--- src/rtl/mod_collector_pkg.sv ---
// mod_collector_pkg: shared types and helpers for the round-robin collector.
//   COL_PORT_COUNT / COL_IN_WIDTH : build configuration that sizes collector_beat_t;
//                                   the mod_collector parameters default to these values
//   collector_beat_t              : one FIFO entry {port_id, flag, data, parity}
//   rr_pick()                     : round-robin find-first, returns {found, index}
package mod_collector_pkg;

  localparam int COL_PORT_COUNT = 6;
  localparam int COL_IN_WIDTH   = 4;
  localparam int COL_ID_W       = $clog2(COL_PORT_COUNT);

  typedef struct packed {
    logic [COL_ID_W-1:0]     port_id;
    logic                    flag;
    logic [COL_IN_WIDTH-1:0] data;
    logic                    parity;
  } collector_beat_t;

  localparam int COL_BEAT_W = $bits(collector_beat_t);

  // First set bit of vld searching upward from ptr, wrapping modulo the port
  // count. MSB of the result is the found flag.
  function automatic logic [COL_ID_W:0] rr_pick(input logic [COL_PORT_COUNT-1:0] vld,
                                                input logic [COL_ID_W-1:0]       ptr);
    logic                found;
    logic [COL_ID_W-1:0] idx;
    int                  p;
    found = 1'b0;
    idx   = '0;
    for (int i = 0; i < COL_PORT_COUNT; i++) begin
      p = (int'(ptr) + i) % COL_PORT_COUNT;
      if (!found && vld[p]) begin
        found = 1'b1;
        idx   = COL_ID_W'(p);
      end
    end
    return {found, idx};
  endfunction

endpackage

--- src/rtl/mod_collector_fifo.sv ---
// mod_collector_fifo: first-word fall-through FIFO of collector_beat_t.
//   clk, rst      : clock, async active-low reset (pointers and head register)
//   push/push_beat: write request and entry (ignored when full)
//   pop           : consume head (ignored when empty)
//   head          : registered head entry, reads 0 out of reset
//   full/empty    : status
//   count         : occupancy, 0..DEPTH
module mod_collector_fifo
  import mod_collector_pkg::*;
#(
  parameter  int DEPTH = 4,
  localparam int AW    = $clog2(DEPTH),
  localparam int PW    = AW + 1
) (
  input  logic            clk,
  input  logic            rst,
  input  logic            push,
  input  collector_beat_t push_beat,
  input  logic            pop,
  output collector_beat_t head,
  output logic            full,
  output logic            empty,
  output logic [PW-1:0]   count
);

  collector_beat_t mem_q [DEPTH];
  collector_beat_t head_q, head_d;
  logic [PW-1:0]   wr_q, wr_d, rd_q, rd_d;
  logic            do_push, do_pop;

  // Extra pointer MSB separates full (MSBs differ) from empty (identical).
  assign empty = (wr_q == rd_q);
  assign full  = (wr_q[AW] != rd_q[AW]) && (wr_q[AW-1:0] == rd_q[AW-1:0]);
  assign count = wr_q - rd_q;
  assign head  = head_q;

  always_comb begin
    do_push = push && !full;
    do_pop  = pop && !empty;
    wr_d    = wr_q + PW'(do_push);
    rd_d    = rd_q + PW'(do_pop);
    head_d  = head_q;
    // The head register mirrors the entry at the (next) read pointer. When
    // that slot is the one being written this cycle, forward the push data.
    if (do_pop) begin
      if (rd_d == wr_q) begin
        if (do_push) head_d = push_beat;
      end else begin
        head_d = mem_q[rd_d[AW-1:0]];
      end
    end else if (empty && do_push) begin
      head_d = push_beat;
    end
  end

  always_ff @(posedge clk or negedge rst) begin
    if (!rst) begin
      wr_q   <= '0;
      rd_q   <= '0;
      head_q <= '0;
    end else begin
      wr_q   <= wr_d;
      rd_q   <= rd_d;
      head_q <= head_d;
    end
  end

  // Storage is not reset; only the pointers define what is valid.
  always_ff @(posedge clk) begin
    if (do_push) mem_q[wr_q[AW-1:0]] <= push_beat;
  end

endmodule

--- src/rtl/mod_collector.sv ---
// mod_collector: round-robin merge of PORT_COUNT valid/ready streams into one
// FWFT output stream tagged with source port id and even parity.
//   clk, rst                   : clock, async active-low reset
//   in_valid/in_ready          : per-port handshake (in_ready is one-hot grant or zero)
//   in0, in_data               : per-port flag bit and data (port i at [i*IN_WIDTH +: IN_WIDTH])
//   out_valid/out_ready        : output handshake
//   out_port_id/out0/out_data/out_parity : head beat fields
//   fifo_count                 : output FIFO occupancy
//   cnt_sel/cnt_val            : saturating per-port beat counter readback
module mod_collector
  import mod_collector_pkg::*;
#(
  parameter  int PORT_COUNT = COL_PORT_COUNT,
  parameter  int IN_WIDTH   = COL_IN_WIDTH,
  parameter  int FIFO_DEPTH = 4,
  parameter  int CNT_WIDTH  = 8,
  localparam int ID_W       = $clog2(PORT_COUNT),
  localparam int CW         = $clog2(FIFO_DEPTH) + 1
) (
  input  logic                           clk,
  input  logic                           rst,
  input  logic [PORT_COUNT-1:0]          in_valid,
  output logic [PORT_COUNT-1:0]          in_ready,
  input  logic [PORT_COUNT-1:0]          in0,
  input  logic [PORT_COUNT*IN_WIDTH-1:0] in_data,
  output logic                           out_valid,
  input  logic                           out_ready,
  output logic [ID_W-1:0]                out_port_id,
  output logic                           out0,
  output logic [IN_WIDTH-1:0]            out_data,
  output logic                           out_parity,
  output logic [CW-1:0]                  fifo_count,
  input  logic [ID_W-1:0]                cnt_sel,
  output logic [CNT_WIDTH-1:0]           cnt_val
);

  logic [ID_W-1:0]                      rr_ptr_q, rr_ptr_d;
  logic [PORT_COUNT-1:0][CNT_WIDTH-1:0] cnt_q, cnt_d;
  logic [ID_W:0]                        pick;
  logic                                 grant;
  logic [ID_W-1:0]                      gnt_id;
  logic [IN_WIDTH-1:0]                  gnt_data;
  logic                                 fifo_full, fifo_empty, pop;
  collector_beat_t                      push_beat, head_beat;

  always_comb begin
    pick     = rr_pick(in_valid, rr_ptr_q);
    gnt_id   = pick[ID_W-1:0];
    // Full blocks the grant even when a pop happens this cycle, so in_ready
    // never depends on out_ready. Gating with rst keeps in_ready low in reset.
    grant    = rst && pick[ID_W] && !fifo_full;
    gnt_data = in_data[int'(gnt_id)*IN_WIDTH +: IN_WIDTH];
    push_beat.port_id = gnt_id;
    push_beat.flag    = in0[gnt_id];
    push_beat.data    = gnt_data;
    push_beat.parity  = in0[gnt_id] ^ (^gnt_data);

    in_ready = '0;
    rr_ptr_d = rr_ptr_q;
    cnt_d    = cnt_q;
    if (grant) begin
      in_ready[gnt_id] = 1'b1;
      rr_ptr_d = (gnt_id == ID_W'(PORT_COUNT - 1)) ? '0 : gnt_id + 1'b1;
      if (cnt_q[gnt_id] != '1) cnt_d[gnt_id] = cnt_q[gnt_id] + 1'b1;
    end
  end

  always_ff @(posedge clk or negedge rst) begin
    if (!rst) begin
      rr_ptr_q <= '0;
      cnt_q    <= '0;
    end else begin
      rr_ptr_q <= rr_ptr_d;
      cnt_q    <= cnt_d;
    end
  end

  assign pop = !fifo_empty && out_ready;

  mod_collector_fifo #(.DEPTH(FIFO_DEPTH)) u_fifo (
    .clk       (clk),
    .rst       (rst),
    .push      (grant),
    .push_beat (push_beat),
    .pop       (pop),
    .head      (head_beat),
    .full      (fifo_full),
    .empty     (fifo_empty),
    .count     (fifo_count)
  );

  assign out_valid   = !fifo_empty;
  assign out_port_id = head_beat.port_id;
  assign out0        = head_beat.flag;
  assign out_data    = head_beat.data;
  assign out_parity  = head_beat.parity;

  // Out-of-range selects fall through to 0.
  always_comb begin
    cnt_val = '0;
    for (int i = 0; i < PORT_COUNT; i++) begin
      if (cnt_sel == ID_W'(i)) cnt_val = cnt_q[i];
    end
  end

endmodule

--- config.mk ---
export PLATFORM = ihp-sg13g2
export DESIGN_NAME = mod_collector
export DESIGN_NICKNAME = d
export VERILOG_FILES = /design/src/rtl/mod_collector_pkg.sv /design/src/rtl/mod_collector_fifo.sv /design/src/rtl/mod_collector.sv
export SDC_FILE = /design/constraint.sdc
export NUM_CORES = 1
export LEC_CHECK = 0
export BUFFER_PORTS_ARGS = -buffer_cell sg13g2_buf_2
export CAP_MARGIN = 0
export CORE_ASPECT_RATIO = 0.7
export CORE_MARGIN = 20
export CORE_UTILIZATION = 35
export DETAILED_ROUTE_END_ITERATION = 8
export SLEW_MARGIN = 20
export SYNTH_ARGS = -nofsm -noshare
export SYNTH_HDL_FRONTEND = slang
export SYNTH_HIERARCHICAL = 1
export SYNTH_SLANG_ARGS = --single-unit
--- constraint.sdc ---
create_clock -name clk -period 5 [get_ports clk]
set_clock_uncertainty 0.15 [all_clocks]
set_input_delay 1.5 -clock clk [delete_from_list [all_inputs] [get_ports clk]]
set_output_delay 1.5 -clock clk [all_outputs]
set_load 0.02 [all_outputs]
==> results of run 1 <==
layout by cell type, fill, tap and decap left out, types with 21 or more instances in the layout:
cell	count
nor2b_1	21
nand2b_1	27
nand2_1	24
a21oi_1	21
mux2_1	140
dfrbpq_1	102
tiehi	36
buf_1	65
buf_2	69
mux4_1	38
inv_1	34
o21ai_1	39
how the worst min path moves through the flow:
stage	from	endpoint	slack (ps)	cells after the start
2_1_floorplan	cnt_q[30]	cnt_q[30]	120	2
3_3_place_gp	cnt_q[6]	cnt_q[6]	140	2
3_5_place_dp	cnt_q[6]	cnt_q[6]	140	2
4_1_cts	cnt_q[6]	cnt_q[6]	150	2
5_1_grt	cnt_q[7]	cnt_q[7]	170	2
6_report	cnt_q[6]	cnt_q[6]	150	2
critical path, delay by kind of cell:
family / cells / cell delay (ps)
AOI/OAI and AO/OA: 2 / 390
and+or+nand+nor: 5 / 700
buffers and inverters: 4 / 420
muxes: 1 / 170
per-layer routing:
metal   vias up  routed length (um)
Metal1     2627                   -
Metal2     2408               12300
Metal3       75               12500
Metal4        0                 394
Metal5        -                   0
state kept, by name (all words and copies together), names as in the netlist:
register      flops
rr_ptr_q          3
u_fifo/mem_q     36
u_fifo/wr_q       3
u_fifo/rd_q       3
cnt_q            48
u_fifo/head       9
cell families (layout without fill, tap and decap cells):
group | count (synthesis) | count (layout) | share of synthesized area
mux | 181 | 181 | 0.323
simple gates | 154 | 154 | 0.111
flops | 102 | 102 | 0.399
compound gates | 91 | 91 | 0.0727
buf+inv | 85 | 190 | 0.0700
xor+xnor | 21 | 21 | 0.0243
other cells | 1 | 36 | 0.000579
final cells by class:
| class | count | share of cell area |
|---|---|---|
| Clock buffer | 17 | 0.0534 |
| Clock inverter | 10 | 0.00388 |
| Inverter | 28 | 0.0129 |
| Multi-Input combinational cell | 447 | 0.475 |
| Sequential cell | 102 | 0.356 |
| Tie cell | 36 | 0.0186 |
| Timing Repair Buffer | 135 | 0.0800 |
metrics by stage:
stage                util  hold WS [ps]  std cells  setup WS, ps
floorplan               -           122        670           336
global placement    0.378           138        748           253
detailed placement  0.378           141        748           201
CTS                 0.401           149        775           181
global route        0.401           171        775          25.1
finish              0.401           153        775           165
==> summary.txt, run 1 <==
Final layout
  – Ant diodes: 0
  – Proportion of layout cells with a drive suffix above 1: 0.126
  – Area grow syn2layout: 11.8%
  – Fillers: between 2000 and 2500
  – Flip-flop and latch area: 0.00500 mm^2
  – Multi-input gate area: 0.00666 mm^2
  – # nets final: between 800 and 900
  – Post-route design area: 0.0140 mm^2

Setup path
  – RR Endpoint: cnt_q[32]
  – Cell Chain, Critical Path: buf_2 > mux2_1 > buf_1 > nor3_1 > nor4_1 > nand2_1 > o21ai_1 > a21o_1 > nand2_1 > or2_1 > inv_1 > buf_2
  – Endpoint type of the worst setup path: output port
  – Worst reg2reg startpoint: rr_ptr_q[0]
  – CP endpoint: in_ready[0]
  – Worst setup path startpoint: in_valid[3]
  – Crit Path Class: in -> out
  – CP peak stage delay: approximately 270 ps
  – Worst EP required: 3350 ps
  – Crit path DAT: 3180 ps
  – Critical path fanouts, max: 7
  – CP max stage cell: a21o_1
  – Reg2reg setup slack: 1130 ps
  – Register-to-Register Path Depth: 19
  – Critical Path Source Type: input port

Routing
  – DRC: 0
  – Via count: 5110
  – Routed vias/inst: around 6.6
  – Antenna-violating nets left: 0
  – 1st-pass router iterations: 4
  – 1st-iter DRT viols: about 250
  – Drt wl/cell: approximately 33 um
  – Routed WL: 25.2 mm

Synthesis
  – Synth Flop Type: dfrbpq_1
  – Average size of a mapped cell: 19.7 um^2
  – Cells after Synth: between 600 and 700
  – Synth Register Bits: 102
  – Mapped Area: 0.0125 mm^2
  – Seq/Total Area, Yosys: 0.399
  – Syn. warnings: 4
  – Most common cell in the netlist: mux2_1
  – Top cells by count, synth: mux2_1 (140), dfrbpq_1 (102), o21ai_1 (39), mux4_1 (38), nand2b_1 (27)
  – Post-synthesis cell type count: 37
  – Top cell type by total area after synthesis: dfrbpq_1
  – Post-synth top area share: 0.399
  – Area contributors post-synth: dfrbpq_1 (40%), mux2_1 (20%), mux4_1 (12%)

Floorplanning
  – Initial Util: 0.359
  – Tapcell Cnt: 0
  – Ports: a little under 70
  – Cell Rows: 41
  – Core Area: 0.0350 mm^2
  – Die W: 266 um
  – Total die area: 0.0528 mm^2
  – DIE HEIGHT: 198 um

GRT
  – Metal2 Track Usage GR: 0.142
  – Total GRT Usage: 0.0638
  – Metal4 Use GR: 0
  – Vias in the first global route: approximately 5500
  – GRT busiest layer: Metal2
  – Largest net degree at the start of global routing: 17
  – Global-route wire length before repair: 38.8 mm
  – GR Overflow Total: 0
  – GR Util Metal3: 0.115
  – Initial antenna violation count: 0

STA
  – Worst-Margin Slew: 481 ps
  – Period minus WS final: between 4000 and 5000 ps
  – Fmax: 207 MHz
  – Setup violators final: 0
  – Pins over their fanout limit: 1
  – Max-slew violations: 0
  – Final Hold Fails: 0
  – TNS Setup: 0 ps
  – RSZ-0062 raised after global routing: no
  – Period utilization: 0.967
  – Normalized max-slew margin: 0.808

Clock tree
  – CTS Hold Buffers Added: 0
  – Post-cts repair resize count: 0
  – Max clock buf depth: 2
  – Post-CTS setup buffers: 0
  – Sink Count: 102
  – Latest clock arrival within the worst-skew pair: 300 ps
  – Worst-path clk slew: 30 ps
  – CTS root buf: buf_8
  – Inserted Clock Buffers: 17
  – H-tree depth: 4
  – TritonCTS clock tree: done

Min path
  – Hold WC Path Type: reg -> reg

Run
  – Max cap viols: 0

Place
  – Final HPWL DP: roughly 19 mm
  – Gp weighted congestion: 0.485
  – Port Buffer Count: 68
  – Area post-placement: 0.0132 mm^2

Run status
  – Failing checks: max-fanout violations
  – Run status: finished, violations left
Power of run 1 is not shown: default switching activity piles up to over one toggle a cycle in this logic, so the estimate is an artifact.
==> inputs of run 2 (changes only) <==
==> constraint.sdc (replaced) <==
create_clock -name clk -period 4.15 [get_ports clk]
set_clock_uncertainty 0.15 [all_clocks]
set_input_delay 1.245 -clock clk [delete_from_list [all_inputs] [get_ports clk]]
set_output_delay 1.245 -clock clk [all_outputs]
set_load 0.02 [all_outputs]
==> run 2 against run 1 <==
Against the previous run:
- the run still ends with max-fanout violations unresolved
- wire length grew 0.44%
- register-to-register slack lost 290 ps
- worst setup slack lost 92 ps
- flip-flop and latch count is the same
- sequential share of layout area shrank 1.3 points
==> summary.txt, run 2 (synthesis gave the netlist of run 1 again) <==
Final layout
  – Ant diodes: 0 (unchanged)
  – Most frequent cells in the layout: mux2_1 (136), dfrbpq_1 (102), buf_1 (89) (was mux2_1 (140), dfrbpq_1 (102), buf_2 (69))
  – # nets final: 850 (was 809)
  – Proportion of layout cells with a drive suffix above 1: 0.159 (was 0.126)
  – Commonest non-fill, non-tap cell in the layout: mux2_1 (unchanged)
  – Non-filler cells, final: 816 (was 775)
  – Max FFs per register: 48 (unchanged)
  – Top reg by flops: cnt_q (unchanged)
  – Area grow syn2layout: 16.1% (was 11.8%)
  – Fillers: 2083 (was 2113)

Floorplanning
  – Initial Util: 0.359 (unchanged)
  – Ports: 69 (unchanged)
  – Die W: 266 um (unchanged)
  – Total die area: 0.0528 mm^2 (unchanged)
  – Tapcell Cnt: 0 (unchanged)
  – Cell Rows: 41 (unchanged)
  – DIE HEIGHT: 198 um (unchanged)
  – Core Area: 0.0350 mm^2 (unchanged)

STA
  – Period minus WS final: 4080 ps
  – Pins over their fanout limit: 1 (unchanged)
  – Period utilization: 0.982
  – Hold_ws: 156 ps (was 153 ps)
  – Setup violators final: 0 (unchanged)
  – Worst-Margin Slew: 451 ps (was 481 ps)
  – Fmax: 245 MHz
  – Normalized max-slew margin: 0.820 (was 0.808)
  – Max-slew violations: 0 (unchanged)
  – TNS Setup: 0 ps (unchanged)
  – Final Hold Fails: 0 (unchanged)

Min path
  – Hold WC Path Type: reg -> reg (unchanged)
  – Hold path cells: 2 (unchanged)

Place
  – Port Buffer Count: 68 (unchanged)
  – Gp weighted congestion: 0.479 (was 0.485)
  – Placed Cells incl. Taps: 782 (was 748)
  – Final HPWL DP: 19.9 mm (was 19.4 mm)

Setup path
  – Crit Path Class: in -> out (unchanged)
  – CP peak stage delay: 200 ps (was 270 ps)
  – Cell Chain, Critical Path: buf_8 > mux2_2 > mux2_1 > or3_1 > a221oi_1 > a21o_1 > nand3_1 > and2_2 > nand2_1 > or2_1 > inv_1 > buf_2 (was buf_2 > mux2_1 > buf_1 > nor3_1 > nor4_1 > nand2_1 > o21ai_1 > a21o_1 > nand2_1 > or2_1 > inv_1 > buf_2)
  – CP max stage cell: a221oi_1 (was a21o_1)
  – Worst EP required: 2750 ps (was 3350 ps)
  – Critical path fanouts, max: 7 (unchanged)
  – Endpoint type of the worst setup path: output port (unchanged)
  – Register-to-Register Path Depth: 18 (was 19)
  – CP bufs+invs: 3 (was 4)
  – Critical Path Source Type: input port (unchanged)
  – Crit path DAT: 2680 ps (was 3180 ps)
  – Top delay family on crit path: simple AND/OR/NAND/NOR gates (unchanged)
  – Cell depth of the worst setup path: 12 (unchanged)

Clock tree
  – CTS root buf: buf_8 (unchanged)
  – Max clock buf depth: 2 (unchanged)
  – TritonCTS clock tree: done (unchanged)
  – Sink Count: 102 (unchanged)
  – CTS Hold Buffers Added: 0 (unchanged)
  – Inserted Clock Buffers: 17 (unchanged)
  – Worst-path clk slew: 30 ps (about the same)
  – H-tree depth: 4 (unchanged)
  – Latest clock arrival within the worst-skew pair: 300 ps (about the same)

Routing
  – 1st-iter DRT viols: 239 (was 252)
  – DRC: 0 (unchanged)
  – 1st-pass router iterations: 4 (unchanged)
  – Via count: 5160 (was 5110)
  – Metal2 WL: 12.4 mm (was 12.3 mm)
  – Routed WL: 25.3 mm (was 25.2 mm)
  – Antenna-violating nets left: 0 (unchanged)
  – Drt wl/cell: 31.1 um (was 32.6 um)
  – Routed vias/inst: 6.32 (was 6.59)
  – Metal4 WL: 351 um (was 394 um)
  – Routed wl Metal3: 12.6 mm (was 12.5 mm)

Run
  – Max cap viols: 0 (unchanged)

Run status
  – Run status: finished, violations left (unchanged)
  – Failing checks: max-fanout violations (unchanged)

GRT
  – Largest net degree at the start of global routing: 17 (unchanged)
  – Total GRT Usage: 0.0639 (was 0.0638)
  – Global-route wire length before repair: 38.9 mm (was 38.8 mm)
  – Vias in the first global route: 5526 (was 5451)
  – Initial antenna violation count: 0 (unchanged)
  – GR Overflow Total: 0 (unchanged)
-- run 2: cell count changes in the layout (fill, tap and decap cells not counted), moves of 3 or more --
cell	previous run	this run
and2_1	13	10
and2_2	0	3
buf_1	65	89
buf_2	69	75
buf_8	2	11
mux2_1	140	136
mux2_2	3	7
nor4_1	3	0
nor4_2	1	4
-- run 2: routing by layer --
metal   up-vias  global-route usage  part of all wire
Metal1     2713                   -                 -
Metal2     2381               0.140              0.49
Metal3       64               0.117              0.50
Metal4        2                   0             0.014
Metal5        -                   0           0.00020
-- run 2: cell type report --
cell class                      instances  area (um^2)  area share
Inverter                               28          185      0.0127
Timing Repair Buffer                  176         1590       0.109
Sequential cell                       102         5000       0.343
Multi-Input combinational cell        447         6710       0.461
Tie cell                               36          261      0.0180
Clock buffer                           17          749      0.0515
Clock inverter                         10         54.4     0.00374
-- run 2: timing repair --
action | CTS | global route
pin swaps | 1 | 2
setup endpoints to repair | 1 | 6
endpoints found under the hold margin | 0 | 0
resized for setup | 0 | 24
setup buffers | 0 | 7
-- run 2: worst min-delay path, stage by stage, from the launching register on --
cell      delay, ps
dfrbpq_1        190
nand2b_1         50
o21ai_1          40
-- run 2: stage by stage --
stage | cell area (um^2) | setup WS (ps) | utilization
2_1_floorplan | 12800 | 23.9 | -
3_3_place_gp | 13600 | 46.0 | 0.388
3_5_place_dp | 13600 | 6.38 | 0.388
4_1_cts | 14400 | 23.4 | 0.411
5_1_grt | 14600 | -18.2 | 0.416
6_report | 14600 | 73.4 | 0.416
-- run 2: path summary, 6_finish.rpt --
check                             from        endpoint  slack (ps)
min in group asynchronous          rst       cnt_q[20]        1250
setup / recovery           in_valid[0]     in_ready[0]          70
max in group asynchronous          rst  u_fifo/wr_q[1]        1560
setup reg to reg           rr_ptr_q[2]       cnt_q[40]         840
hold reg to reg              cnt_q[22]       cnt_q[22]         160
hold / removal               cnt_q[22]       cnt_q[22]         160
Power of run 2 is left out for the same reason.
==> inputs of run 3 (changes only) <==
--- a/config.mk
+++ b/config.mk
@@ -11,6 +11,7 @@
 export CORE_MARGIN = 20
 export CORE_UTILIZATION = 35
 export DETAILED_ROUTE_END_ITERATION = 8
+export PLACE_DENSITY_LB_ADDON = 0.05
 export SLEW_MARGIN = 20
 export SYNTH_ARGS = -nofsm -noshare
 export SYNTH_HDL_FRONTEND = slang
==> constraint.sdc (replaced) <==
create_clock -name clk -period 4.15 [get_ports clk]
set_clock_uncertainty 0.15 [all_clocks]
set_input_delay 0.83 -clock clk [delete_from_list [all_inputs] [get_ports clk]]
set_output_delay 0.83 -clock clk [all_outputs]
set_load 0.02 [all_outputs]
==> run 3 against run 2 <==
Against the previous run:
- the run still ends with max-fanout violations unresolved
- highest routed layer is now Metal4
- via count is 1.1% lower
- utilization is 1.4 points lower
- die area stayed put
- worst hold slack better by 1.9 ps
- critical path depth is 2 higher
- first-iteration DRC count is 15% lower
==> summary.txt, run 3 (synthesis gave the netlist of run 1 again) <==
Routing
  – Antenna-violating nets left: 0 (unchanged)
  – DRC: 0 (unchanged)
  – Metal4 WL: 330 um (was 351 um)
  – Routed wl Metal3: 13.0 mm (was 12.6 mm)
  – Via count: 5102 (was 5160)
  – Routed vias/inst: 6.53 (was 6.32)
  – Metal2 WL: 13.0 mm (was 12.4 mm)
  – 1st-pass router iterations: 6 (was 4)
  – Routed WL: 26.3 mm (was 25.3 mm)
  – Drt wl/cell: 33.6 um (was 31.1 um)
  – 1st-iter DRT viols: 204 (was 239)

Final layout
  – Ant diodes: 0 (unchanged)
  – Fillers: 2150 (was 2083)
  – Commonest non-fill, non-tap cell in the layout: mux2_1 (unchanged)
  – Proportion of layout cells with a drive suffix above 1: 0.131 (was 0.159)
  – Top reg by flops: cnt_q (unchanged)
  – Area grow syn2layout: 12.2% (was 16.1%)
  – Most frequent cells in the layout: mux2_1 (140), dfrbpq_1 (102), buf_2 (73) (was mux2_1 (136), dfrbpq_1 (102), buf_1 (89))
  – Max FFs per register: 48 (unchanged)
  – Flip-flop and latch area: 0.00500 mm^2 (unchanged)
  – Multi-input gate area: 0.00666 mm^2 (was 0.00671 mm^2)
  – # nets final: 815 (was 850)

GRT
  – Global-route wire length before repair: 40.4 mm (was 38.9 mm)
  – GR Overflow Total: 0 (unchanged)
  – Initial antenna violation count: 0 (unchanged)
  – Total GRT Usage: 0.0671 (was 0.0639)
  – Largest net degree at the start of global routing: 17 (unchanged)
  – Vias in the first global route: 5565 (was 5526)

Floorplanning
  – Die W: 266 um (unchanged)
  – DIE HEIGHT: 198 um (unchanged)
  – Initial Util: 0.359 (unchanged)
  – Ports: 69 (unchanged)
  – Core Area: 0.0350 mm^2 (unchanged)
  – Total die area: 0.0528 mm^2 (unchanged)
  – Cell Rows: 41 (unchanged)
  – Tapcell Cnt: 0 (unchanged)

Run
  – Max cap viols: 0 (unchanged)

STA
  – Fmax: 259 MHz (was 245 MHz)
  – Period utilization: 0.930 (was 0.982)
  – Pins over their fanout limit: 1 (unchanged)
  – TNS Setup: 0 ps (unchanged)
  – Final Hold Fails: 0 (unchanged)
  – RSZ-0062 raised after global routing: no
  – Period minus WS final: 3860 ps (was 4080 ps)
  – Max-slew violations: 0 (unchanged)
  – Worst-Margin Slew: 609 ps (was 451 ps)
  – Normalized max-slew margin: 0.757 (was 0.820)
  – Setup violators final: 0 (unchanged)

Setup path
  – Critical Path Source Type: input port (unchanged)
  – CP max stage cell: a221oi_1 (unchanged)
  – CP peak stage delay: 260 ps (was 200 ps)
  – Endpoint type of the worst setup path: output port (unchanged)
  – Critical path fanouts, max: 7 (unchanged)
  – Worst EP required: 3170 ps (was 2750 ps)
  – Crit Path Class: in -> out (unchanged)
  – Cell Chain, Critical Path: buf_2 > buf_1 > mux2_1 > mux2_1 > or3_1 > a221oi_1 > a21o_1 > nand3_1 > and2_1 > inv_8 > buf_1 > nand2b_1 > inv_1 > buf_2 (was buf_8 > mux2_2 > mux2_1 > or3_1 > a221oi_1 > a21o_1 > nand3_1 > and2_2 > nand2_1 > or2_1 > inv_1 > buf_2)
  – Crit path DAT: 2880 ps (was 2680 ps)

Clock tree
  – H-tree depth: 4 (unchanged)
  – Max clock buf depth: 2 (unchanged)
  – Inserted Clock Buffers: 17 (unchanged)
  – Worst-path clk slew: 30 ps (about the same)
  – Post-cts repair resize count: 0 (unchanged)
  – TritonCTS clock tree: done (unchanged)
  – Sink Count: 102 (unchanged)
  – Post-CTS setup buffers: 0 (unchanged)
  – Latest clock arrival within the worst-skew pair: 300 ps (about the same)
  – CTS Hold Buffers Added: 0 (unchanged)
  – CTS root buf: buf_8 (unchanged)

Min path
  – Hold WC Path Type: reg -> reg (unchanged)

Place
  – Port Buffer Count: 68 (unchanged)
  – Gp weighted congestion: 0.463 (was 0.479)
  – Final HPWL DP: 20.7 mm (was 19.9 mm)

Run status
  – Run status: finished, violations left (unchanged)
  – Failing checks: max-fanout violations (unchanged)
[run 3: cell types whose count changed in the layout (fill, tap and decap cells not counted), moves of 4 or more]
cell,previous run,this run
mux2_2,7,3
buf_8,11,2
mux2_1,136,140
buf_1,89,67
[run 3: final cells by class]
cell class,count,area share
repair buffers,141,0.0833
flip-flops and latches,102,0.355
clock buffers,17,0.0533
tie cells,36,0.0186
inverters,28,0.0129
clock inverters,10,0.00387
multi-input cells,447,0.473
[run 3: routing by layer]
layer   up-vias  GRT usage  part of all wire
Metal3       63      0.122              0.49
Metal5        -          0                 0
Metal2     2405      0.148              0.49
Metal1     2634          -                 -
Metal4        0   0.000410             0.013
[run 3: path summary, 6_finish.rpt]
kind / slack (ps) / endpoint / depth (start not counted) / start
setup / recovery: 290 / in_ready[5] / 14 / in_valid[5]
hold / removal: 160 / cnt_q[46] / 2 / cnt_q[46]
setup reg to reg: 680 / cnt_q[45] / 15 / rr_ptr_q[0]
hold reg to reg: 160 / cnt_q[46] / 2 / cnt_q[46]
max in group asynchronous: 2340 / cnt_q[21] / 4 / rst
min in group asynchronous: 630 / cnt_q[33] / 1 / rst
[run 3: critical path, delay by kind of cell]
family	cells	cell delay [ps]
simple gates	4	640
mux	2	330
buf+inv	6	650
compound gates	2	440
[run 3: metrics by stage]
step | std cells | util | hold slack [ps] | setup slack (ps) | cell area [um^2]
2_1_floorplan | 670 | - | 122 | 826 | 12800
3_3_place_gp | 754 | 0.379 | 146 | 319 | 13300
3_5_place_dp | 754 | 0.379 | 145 | 321 | 13300
4_1_cts | 781 | 0.402 | 154 | 310 | 14100
5_1_grt | 781 | 0.402 | 178 | 177 | 14100
6_report | 781 | 0.402 | 157 | 292 | 14100
Power of run 3 is left out for the same reason.
